**config.mk**
```make
export PLATFORM = ihp-sg13g2
export DESIGN_NAME = icache_param
export DESIGN_NICKNAME = d
export VERILOG_FILES = /design/src/rtl/cpu_types_pkg.sv /design/src/rtl/icache_param_pkg.sv /design/src/rtl/icache_array.sv /design/src/rtl/icache_param.sv
export SDC_FILE = /design/constraint.sdc
export NUM_CORES = 2
export LEC_CHECK = 0
export BUFFER_PORTS_ARGS = -buffer_cell sg13g2_buf_2
export CAP_MARGIN = 5
export CORE_ASPECT_RATIO = 2
export CORE_MARGIN = 20
export CORE_UTILIZATION = 28
export CTS_BUF_LIST = sg13g2_buf_4 sg13g2_buf_8
export DETAILED_ROUTE_END_ITERATION = 8
export PLACE_DENSITY = 0.53
export SLEW_MARGIN = 10
export SYNTH_ARGS = -nofsm -noshare
export SYNTH_HDL_FRONTEND = slang
export SYNTH_SLANG_ARGS = --single-unit
```
**constraint.sdc**
```tcl
create_clock -name CLK -period 2.2 [get_ports CLK]
set_input_delay 0.22 -clock CLK [delete_from_list [all_inputs] [get_ports CLK]]
set_output_delay 0.22 -clock CLK [all_outputs]
set_load 0.1 [all_outputs]
```
**src/rtl/cpu_types_pkg.sv**
```systemverilog
`default_nettype none
// ============================================================================
//  Module      : cpu_types_pkg
//  Description : Basic datapath types shared across the CPU.
//  Revision    : 1.0 - initial release
// ============================================================================
package cpu_types_pkg;

  // One 32-bit machine word.
  typedef logic [31:0] word_t;

endpackage : cpu_types_pkg
`default_nettype wire

```
**src/rtl/icache_param_pkg.sv**
```systemverilog
`default_nettype none
// ============================================================================
//  Module      : icache_param_pkg
//  Description : Shared types and address-field width helpers for the
//                parametrised direct-mapped instruction cache.
//  Revision    : 1.0 - initial release
// ============================================================================
package icache_param_pkg;

  import cpu_types_pkg::*;

  // Controller states: serve lookups, or stream a line in from memory.
  typedef enum logic {
    IDLE = 1'b0,
    FILL = 1'b1
  } icache_state_e;

  // Index field width (log2 of the number of lines).
  function automatic int idx_bits(input int sets);
    return $clog2(sets);
  endfunction

  // Word-offset field width (log2 of the words per line).
  function automatic int off_bits(input int blkwords);
    return $clog2(blkwords);
  endfunction

  // Tag field width: what is left of the 30-bit word address.
  function automatic int tag_bits(input int sets, input int blkwords);
    return 30 - idx_bits(sets) - off_bits(blkwords);
  endfunction

  // Fill counter width; at least one bit so single-word lines still have a counter.
  function automatic int cnt_bits(input int blkwords);
    return (off_bits(blkwords) == 0) ? 1 : off_bits(blkwords);
  endfunction

  // True when n is a non-zero power of two.
  function automatic bit is_pow2(input int n);
    return (n > 0) && ((n & (n - 1)) == 0);
  endfunction

endpackage : icache_param_pkg
`default_nettype wire

```
**src/rtl/icache_array.sv**
```systemverilog
`default_nettype none
// ============================================================================
//  Module      : icache_array
//  Description : Line storage for the instruction cache. One write port used
//                by the fill engine, one combinational read port used by the
//                lookup, and a bulk valid-clear for flushes.
//  Revision    : 1.0 - initial release
// ============================================================================
module icache_array
  import cpu_types_pkg::*;
  import icache_param_pkg::*;
#(
  parameter int SETS     = 16,
  parameter int BLKWORDS = 2,
  localparam int IB = idx_bits(SETS),
  localparam int TW = tag_bits(SETS, BLKWORDS),
  localparam int CW = cnt_bits(BLKWORDS)
) (
  input  logic          CLK,
  input  logic          nRST,
  input  logic          flush_i,
  input  logic          wr_en_i,
  input  logic          set_valid_i,
  input  logic [IB-1:0] widx_i,
  input  logic [CW-1:0] wword_i,
  input  logic [TW-1:0] wtag_i,
  input  logic [31:0]   wdata_i,
  input  logic [IB-1:0] ridx_i,
  input  logic [CW-1:0] rword_i,
  output logic          rvalid_o,
  output logic [TW-1:0] rtag_o,
  output logic [31:0]   rdata_o
);

  // One cache line: valid flag, tag, and the data words.
  typedef struct packed {
    logic                  valid;
    logic [TW-1:0]         tag;
    word_t [BLKWORDS-1:0]  data;
  } line_t;

  line_t lines_q [SETS];

  // Storage update: fill beats write one word; the last beat also commits
  // tag and valid. A flush in the same cycle wins over the valid set.
  always_ff @(posedge CLK or negedge nRST) begin
    if (!nRST) begin
      for (int s = 0; s < SETS; s++) begin
        lines_q[s] <= '0;
      end
    end else begin
      if (wr_en_i) begin
        lines_q[widx_i].data[wword_i] <= wdata_i;
        if (set_valid_i) begin
          lines_q[widx_i].valid <= 1'b1;
          lines_q[widx_i].tag   <= wtag_i;
        end
      end
      if (flush_i) begin
        for (int s = 0; s < SETS; s++) begin
          lines_q[s].valid <= 1'b0;
        end
      end
    end
  end

  assign rvalid_o = lines_q[ridx_i].valid;
  assign rtag_o   = lines_q[ridx_i].tag;
  assign rdata_o  = lines_q[ridx_i].data[rword_i];

endmodule : icache_array
`default_nettype wire

```
**src/rtl/icache_param.sv**
```systemverilog
`default_nettype none
// ============================================================================
//  Module      : icache_param
//  Description : Parametrised direct-mapped instruction cache. Hits are
//                answered combinationally; a miss streams the whole line in
//                from memory word by word, then the lookup hits on the
//                following cycle.
//  Revision    : 1.0 - initial release
// ============================================================================
module icache_param
  import cpu_types_pkg::*;
  import icache_param_pkg::*;
#(
  parameter int SETS     = 16,
  parameter int BLKWORDS = 2
) (
  input  logic        CLK,
  input  logic        nRST,
  input  logic        imemREN,
  input  logic [31:0] imemaddr,
  input  logic        iflush,
  output logic        ihit,
  output logic [31:0] imemload,
  output logic        iREN,
  output logic [31:0] iaddr,
  input  logic        iwait,
  input  logic [31:0] iload
);

  localparam int IB = idx_bits(SETS);
  localparam int WB = off_bits(BLKWORDS);
  localparam int TW = tag_bits(SETS, BLKWORDS);
  localparam int CW = cnt_bits(BLKWORDS);
  localparam logic [CW-1:0] LAST_BEAT = CW'(BLKWORDS - 1);

  // Reject geometries the address split cannot represent.
  if (!is_pow2(SETS) || SETS < 2) begin : g_bad_sets
    $error("icache_param: SETS must be a power of two, at least 2");
  end
  if (!is_pow2(BLKWORDS)) begin : g_bad_blkwords
    $error("icache_param: BLKWORDS must be a power of two");
  end
  if (TW < 1) begin : g_bad_tag
    $error("icache_param: SETS*BLKWORDS leaves no tag bits");
  end

  icache_state_e state_q, state_d;
  logic [CW-1:0] cnt_q, cnt_d;
  logic [TW-1:0] tag_q, tag_d;
  logic [IB-1:0] idx_q, idx_d;

  logic [IB-1:0] req_idx;
  logic [TW-1:0] req_tag;
  logic [CW-1:0] req_word;
  logic [31:0]   fill_addr;

  logic          line_valid;
  logic [TW-1:0] line_tag;
  word_t         line_word;

  logic lookup_hit;
  logic start_fill;
  logic beat_done;
  logic last_beat;
  logic unused_addr_bits;

  // Byte offset is irrelevant to a word-organised cache.
  assign unused_addr_bits = ^imemaddr[1:0];

  assign req_idx = imemaddr[IB+WB+1:WB+2];
  assign req_tag = imemaddr[31:IB+WB+2];

  // With single-word lines there is no word-offset field and the counter
  // never contributes to the memory address.
  if (WB == 0) begin : g_single_word
    assign req_word  = '0;
    assign fill_addr = {tag_q, idx_q, 2'b00};
  end else begin : g_multi_word
    assign req_word  = imemaddr[WB+1:2];
    assign fill_addr = {tag_q, idx_q, cnt_q, 2'b00};
  end

  assign lookup_hit = imemREN && line_valid && (line_tag == req_tag);
  // A flush in IDLE takes priority over starting a new fill.
  assign start_fill = (state_q == IDLE) && !iflush && imemREN && !lookup_hit;
  // A flush during FILL aborts the fill, so that beat is not committed.
  assign beat_done  = (state_q == FILL) && !iwait && !iflush;
  assign last_beat  = beat_done && (cnt_q == LAST_BEAT);

  icache_array #(
    .SETS     (SETS),
    .BLKWORDS (BLKWORDS)
  ) u_array (
    .CLK         (CLK),
    .nRST        (nRST),
    .flush_i     (iflush),
    .wr_en_i     (beat_done),
    .set_valid_i (last_beat),
    .widx_i      (idx_q),
    .wword_i     (cnt_q),
    .wtag_i      (tag_q),
    .wdata_i     (iload),
    .ridx_i      (req_idx),
    .rword_i     (req_word),
    .rvalid_o    (line_valid),
    .rtag_o      (line_tag),
    .rdata_o     (line_word)
  );

  // State register.
  always_ff @(posedge CLK or negedge nRST) begin
    if (!nRST) begin
      state_q <= IDLE;
    end else begin
      state_q <= state_d;
    end
  end

  // Next state: enter FILL on a miss, leave on the last beat or a flush.
  always_comb begin
    state_d = state_q;
    case (state_q)
      IDLE:    if (start_fill) state_d = FILL;
      FILL:    if (iflush || last_beat) state_d = IDLE;
      default: state_d = IDLE;
    endcase
  end

  // Fill bookkeeping next-state: latch the missing line, step the word counter.
  always_comb begin
    cnt_d = cnt_q;
    tag_d = tag_q;
    idx_d = idx_q;
    if (start_fill) begin
      cnt_d = '0;
      tag_d = req_tag;
      idx_d = req_idx;
    end else if (beat_done) begin
      cnt_d = cnt_q + CW'(1);
    end
  end

  // Fill bookkeeping registers.
  always_ff @(posedge CLK or negedge nRST) begin
    if (!nRST) begin
      cnt_q <= '0;
      tag_q <= '0;
      idx_q <= '0;
    end else begin
      cnt_q <= cnt_d;
      tag_q <= tag_d;
      idx_q <= idx_d;
    end
  end

  // Outputs: hit data in IDLE, memory request in FILL, zero otherwise.
  always_comb begin
    ihit     = 1'b0;
    imemload = '0;
    iREN     = 1'b0;
    iaddr    = '0;
    case (state_q)
      IDLE: begin
        if (lookup_hit && !iflush) begin
          ihit     = 1'b1;
          imemload = line_word;
        end
      end
      FILL: begin
        iREN  = 1'b1;
        iaddr = fill_addr;
      end
      default: ;
    endcase
  end

endmodule : icache_param
`default_nettype wire

```
# After elaboration in Yosys (flattened, before gate mapping)
# Index checks and enable logic that the tools add are counted.
dict set report classes {
  addsub 1
  n_lt_le_gt_ge 6
  n_eq_ne 1
  muxes 45
  bitwise_logic 3
  reduce_logical 17
}
# cell n
set op_table {}
lappend op_table {{1440-bit bitwise mux} 3}
lappend op_table {{1440-bit two-way mux} 2}
lappend op_table {{90-bit demux with 4-bit select} 3}
lappend op_table {{90-bit binary-select mux with 4-bit select} 1}
lappend op_table {{90-bit two-way mux} 3}
lappend op_table {{32-bit two-way mux} 6}
lappend op_table {{89-bit two-way mux} 1}
lappend op_table {{64-bit two-way mux} 1}
lappend op_table {{32-bit demux with 1-bit select} 1}
lappend op_table {{25-bit equality test} 1}
lappend op_table {{1-bit two-way mux} 23}
lappend op_table {{1-bit logical AND} 11}
lappend op_table {{5-bit >= comparator, second input constant} 2}
lappend op_table {{4-bit NOT with 5-bit output} 2}
lappend op_table {{5-bit by 1-bit < comparator with 1-bit output, second input constant} 1}
lappend op_table {{1-bit by 2-bit < comparator with 1-bit output, second input constant} 2}
lappend op_table {{2-bit nonzero test} 2}
lappend op_table {{1-bit logical NOT} 3}
lappend op_table {{1-bit one-hot mux with 2 select lines} 1}
lappend op_table {{1-bit adder, second input constant} 1}
lappend op_table {{1-bit >= comparator, second input constant} 1}
lappend op_table {{1-bit logical OR} 1}
lappend op_table {{1-bit NOT} 1}
dict set report totals {
  register_bits 1471
  input_bits 69
  out_inout_bits 66
  word_cells 141
}

# Logic depth before layout (Yosys ltp)
dict set report logic_depth {
  word_depth 12
  ltp_mapped 15
  mapped_depth_nobuf 9
}

# Modules after synthesis
# Synthesis repeated with hierarchy kept, for this count alone.
dict set report unflattened {
  hier_cells 4332
  hier_area_um2 127301.7
}
# module instances cells_per_inst area_each_um2 seq_area_each_um2
set by_module_without_submodules {}
lappend by_module_without_submodules {icache_array 1 4140 123859.8 70543.9}
lappend by_module_without_submodules {icache_param 1 192 3441.9 1518.7}

# Worst setup path after synthesis
# Ideal clock, no wire load.
dict set report synth_path {
  kind {input to output}
  from {in imemaddr[4]}
  to {out imemload[0]}
  arrival_time_ns 2.180
  t_required_ns 1.980
  setup_slack_ns -0.200
  cell_stages 13
  path_buffers 4
  path_cell_list {buf_16 -> buf_16 -> mux2_1 -> mux4_1 -> xnor2_1 -> nand4_1 -> o21ai_1 -> nand4_1 -> or3_1 -> buf_4 -> or4_1 -> buf_8 -> a21oi_1}
}
dict set report synth_between {
  elab_chain_cells 9
  word_cells_on_any_way 12
  cone_classes {eq/ne (1); mux (7); bitwise (1); reduce/logical (3)}
}
# element line_no
set synth_rtl {}
lappend synth_rtl {{start, declared} icache_param.sv:20} ;# input logic [31:0] imemaddr,
lappend synth_rtl {{4-bit NOT with 5-bit output (not written as such) (*)} {icache_array.sv:67, icache_array.sv:68, icache_array.sv:69}}
lappend synth_rtl {{90-bit binary-select mux with 4-bit select (*)} {icache_array.sv:67, icache_array.sv:68, icache_array.sv:69}}
lappend synth_rtl {{90-bit two-way mux (not written as such) (*) (2 in series)} icache_array.sv:67} ;# assign rvalid_o = lines_q[ridx_i].valid;
lappend synth_rtl {{25-bit equality test or 1-bit logical AND (tied branches)} icache_param.sv:83} ;# assign lookup_hit = imemREN && line_valid && (line_tag == req_tag);
lappend synth_rtl {{1-bit logical AND} icache_param.sv:83}
lappend synth_rtl {{1-bit logical AND} icache_param.sv:164} ;# if (lookup_hit && !iflush) begin
lappend synth_rtl {{32-bit two-way mux (*)} icache_param.sv:164}
lappend synth_rtl {{32-bit two-way mux (*)} icache_param.sv:162} ;# case (state_q)
lappend synth_rtl {{end, declared} icache_param.sv:23} ;# output logic [31:0] imemload,
# Mark *: on every way between the ends. The rest lies on a longest branch, timed or not. The select of a mux whose other input is x is not followed.

# Worst setup path after layout
dict set report layout_path {
  from {reg u_array.lines_q[537] in the netlist's numbering}
  to {out imemload[31]}
}
dict set report layout_between {
  elab_chain_cells 8
}
# element line_no
set layout_rtl {}
lappend layout_rtl {{start, declared} icache_array.sv:42} ;# line_t lines_q [SETS];
lappend layout_rtl {{90-bit binary-select mux with 4-bit select} icache_array.sv:68} ;# assign rtag_o = lines_q[ridx_i].tag;
lappend layout_rtl {{90-bit two-way mux (2 in series)} --}
lappend layout_rtl {{25-bit equality test} icache_param.sv:83}
lappend layout_rtl {{1-bit logical AND} icache_param.sv:83}
lappend layout_rtl {{1-bit logical AND} icache_param.sv:164}
lappend layout_rtl {{32-bit two-way mux} icache_param.sv:164}
lappend layout_rtl {{32-bit two-way mux} icache_param.sv:162}
# Every way passes these cells. The select of a mux whose other input is x is not followed.

==> impl_metrics.toml <==
[timing]
setup_viol = 61
grt_setup_unrepaired = "yes"
fin_ws_ns = -0.772
relSlewSlack_pct = 76.4
fmax_mhz = 336
finalSetupTns_ns = -23.66
worst_pin_slew_ns = 0.592
fin_skew_ns = 0.0164
timing.hold.ws_ns = 0.187
hold_viol = 0
slew_viol_final = 0
min_period_ns = 2.97
fin_crit_sh_pct = 135
drv_fanout = 2

[route]
vias_per_cell = 7.41
wl_metal4_um = 5480
dr.pass1.iters = 5
wl_metal3_um = 122000
ant_nets = 0
finalWirelength_um = 300000
route.detailed.drc = 0
metal2Wirelength_um = 172000
routedWlPerCell_um = 54.6
vias = 40700
drt-initial-drc-count = 2042

[critical_path]
crit_slowest_cell = "or4_1"
critPathLaunchType = "flop"
cp_max_fo = 4
cp_data_arrival_time_ns = 2.75
endpoint_kind = "output port"
critical_path_class = "reg -> out"
required_ns = 1.98
worstPathCellList = "mux2_1, mux4_1, xnor2_1, buf_2, nand4_1, o21ai_1, nand4_1, buf_4, or3_1, or4_1, buf_8, buf_4, a21oi_2, buf_8, buf_16"
slowest_delay_ns = 0.21

[yosys]
synth.avg_cell_area_um2 = 28.9
synth-seq-cells = 1471
synth_flop_cell = "dfrbpq_1"
yosysSeqAreaShare_pct = 58.0
yosysTopAreaCell = "dfrbpq_1"
synthesis.area_um2 = 124000
synth_cell_types = 34
netlist.area_leader.share_pct = 58.0
synth_area_leaders = "dfrbpq_1 (58%), mux2_1 (22%), mux4_1 (13%)"
ys_warn_count = 1
postSynthCellCount = 4297

[cells_and_area]
finalNonFillerCells = 5492
area_growth_pct = 12.6
drive_above_1_share_pct = 13.6
fillers = 27300
layout.nets = 5545
regArea_um2 = 72100
multi_input_area_um2 = 46800
fin_util_pct = 31.7

[clock_tree]
root_buffer = "buf_8"
cts-htree-levels = 5
cts_buffers = 225
ctsLongestPathBuffers = 4
cts.sinks = 1471
insertion_delay_ns = 0.46
cts_tree = "built"
path_clk_slew_ns = 0.03

[power]
seqPwrFrac_pct = 66.4
switchingPower_w = 0.0109
peakVddDrop_v = 0.00469
finalPower_w = 0.0628
combinationalPowerShare_pct = 9.8
swShare_pct = 17.3
p_int_w = 0.0519
p_clk_share_pct = 23.8
p_per_area_nw_per_um2 = 449
leakage_nw = 19800

[placed_design]
place_congestion = 0.464
hpwl_um = 226000
dp_cells = 5181
io_buffers = 130

[run_status]
status = "finished, violations left"
violations = "fanout limit, setup timing"

[die]
ios = 135
core_area_um2 = 441000
die_y_um = 982
die_w_um = 511
taps = 0
rows = 248
dieArea_um2 = 502000
initial_core_util_pct = 28.1

[global_route]
grt_pass1_vias = 44700
track_usage_pct = 7.53
grt_max_degree = 9
overflow = 0
grt_pass1_wl_um = 419000
antenna_found_initial = 17

[min_path]
hold_path.class = "in -> reg"

[flow_run]
max_cap_viol_count = 0
## cells in the mapped netlist (all sizes together) (12+ instances only)
library cell / number
nor2: 27
o21ai: 26
mux2: 1506
inv: 17
nor2b: 21
and2: 53
nand2b: 38
mux4: 414
xnor2: 25
nand2: 72
xor2: 12
buf: 514
nand4: 15
dfrbpq: 1471
a21oi: 58
## final timing paths
kind / endpoint / from / slack, ns / cells after the start
max: imemload[31] / u_array.lines_q[537] / -0.77 / 15
min: u_array.lines_q[108] / iload[18] / 0.19 / 3
max reg2reg: tag_q[17] / u_array.lines_q[537] / -0.05 / 14
min reg2reg: u_array.lines_q[1169] / u_array.lines_q[1169] / 0.30 / 2
max in group asynchronous: u_array.lines_q[1425] / nRST / 0.88 / 6
min in group asynchronous: u_array.lines_q[1346] / nRST / 0.53 / 3
## power by group through the flow
stage                     sequential (W)  clock (W)  combinational [W]
final                             0.0417     0.0149            0.00617
after global routing              0.0419     0.0159            0.00663
after CTS                         0.0417     0.0150            0.00622
after detailed placement          0.0421          0            0.00610
after global placement            0.0421          0            0.00607
after floorplan                   0.0416          0            0.00438
## metrics by stage
stage	area [um^2]	setup WS, ns
detailed placement	133000	-1.07
finish	140000	-0.772
global placement	133000	-1.08
CTS	140000	-0.923
floorplan	124000	-0.200
global route	140000	-1.09
## flip-flops by register name, summed over array words and instances (netlist names)
register / cells
u_array.lines_q: 1440
tag_q: 25
idx_q: 4
cnt_q: 1
state_q: 1
## worst max-delay path: cells and delay by family, from the launching register on
family	cells	cell delay, ns
xor+xnor	1	0.07
simple gates	4	0.73
flops	1	0.19
compound gates	2	0.28
buf+inv	6	0.69
mux	2	0.32
## final cells by class
| cell class | instances | area share, % |
|---|---|---|
| Sequential cell | 1471 | 51.5 |
| Multi-Input combinational cell | 2294 | 33.4 |
| Timing Repair Buffer | 1465 | 11.0 |
| Clock buffer | 233 | 3.93 |
| Inverter | 17 | 0.0739 |
| Antenna cell | 9 | 0.0350 |
| Tie cell | 2 | 0.0104 |
| Clock inverter | 1 | 0.00389 |
## per-layer routing
metal	up-vias	global-route usage [%]	part of all wire, %
Metal5	-	0	0.022
Metal4	8	0.102	1.8
Metal3	537	11.0	41
Metal2	20400	19.7	57
Metal1	19800	-	-
## cell families (layout without fill, tap and decap cells)
| logic type | after synthesis | in the layout | share of synthesized area, % |
|---|---|---|---|
| other | 1 | 11 | 0.00584 |
| AO/OA/AOI/OAI | 89 | 89 | 0.737 |
| buffers and inverters | 531 | 1716 | 4.36 |
| multiplexers | 1920 | 1920 | 34.7 |
| flip-flops | 1471 | 1471 | 58.0 |
| XOR/XNOR | 37 | 37 | 0.432 |
| AND/OR/NAND/NOR | 248 | 248 | 1.78 |
## layout by cell type, fill, tap and decap left out, drive strengths merged
cell | synthesis | layout
dlygate4sd3 | 0 | 60
or2 | 2 | 2
dfrbpq | 1471 | 1471
buf | 514 | 1638
nand2 | 72 | 72
or3 | 4 | 4
nand2b | 38 | 38
a21o | 1 | 1
xor2 | 12 | 12
and3 | 3 | 3
a22oi | 1 | 1
nor2 | 27 | 27
and2 | 53 | 53
xnor2 | 25 | 25
mux4 | 414 | 414
a21oi | 58 | 58
a221oi | 3 | 3
or4 | 1 | 1
nand4 | 15 | 15
antennanp | 0 | 9
inv | 17 | 18
and4 | 1 | 1
nor3 | 8 | 8
nand3b | 3 | 3
nor2b | 21 | 21
o21ai | 26 | 26
mux2 | 1506 | 1506
tielo | 1 | 2
## what timing repair did
| item | 4_1_cts | 5_1_grt |
|---|---|---|
| setup endpoints to repair | 63 | 64 |
| hold endpoints to repair | 177 | 2 |
| hold buffers | 58 | 2 |
| setup buffers | 6 | 3 |
| pin swaps | 9 | 3 |
| resized for setup | 23 | 4 |
Power figures use the tool's default switching activity.
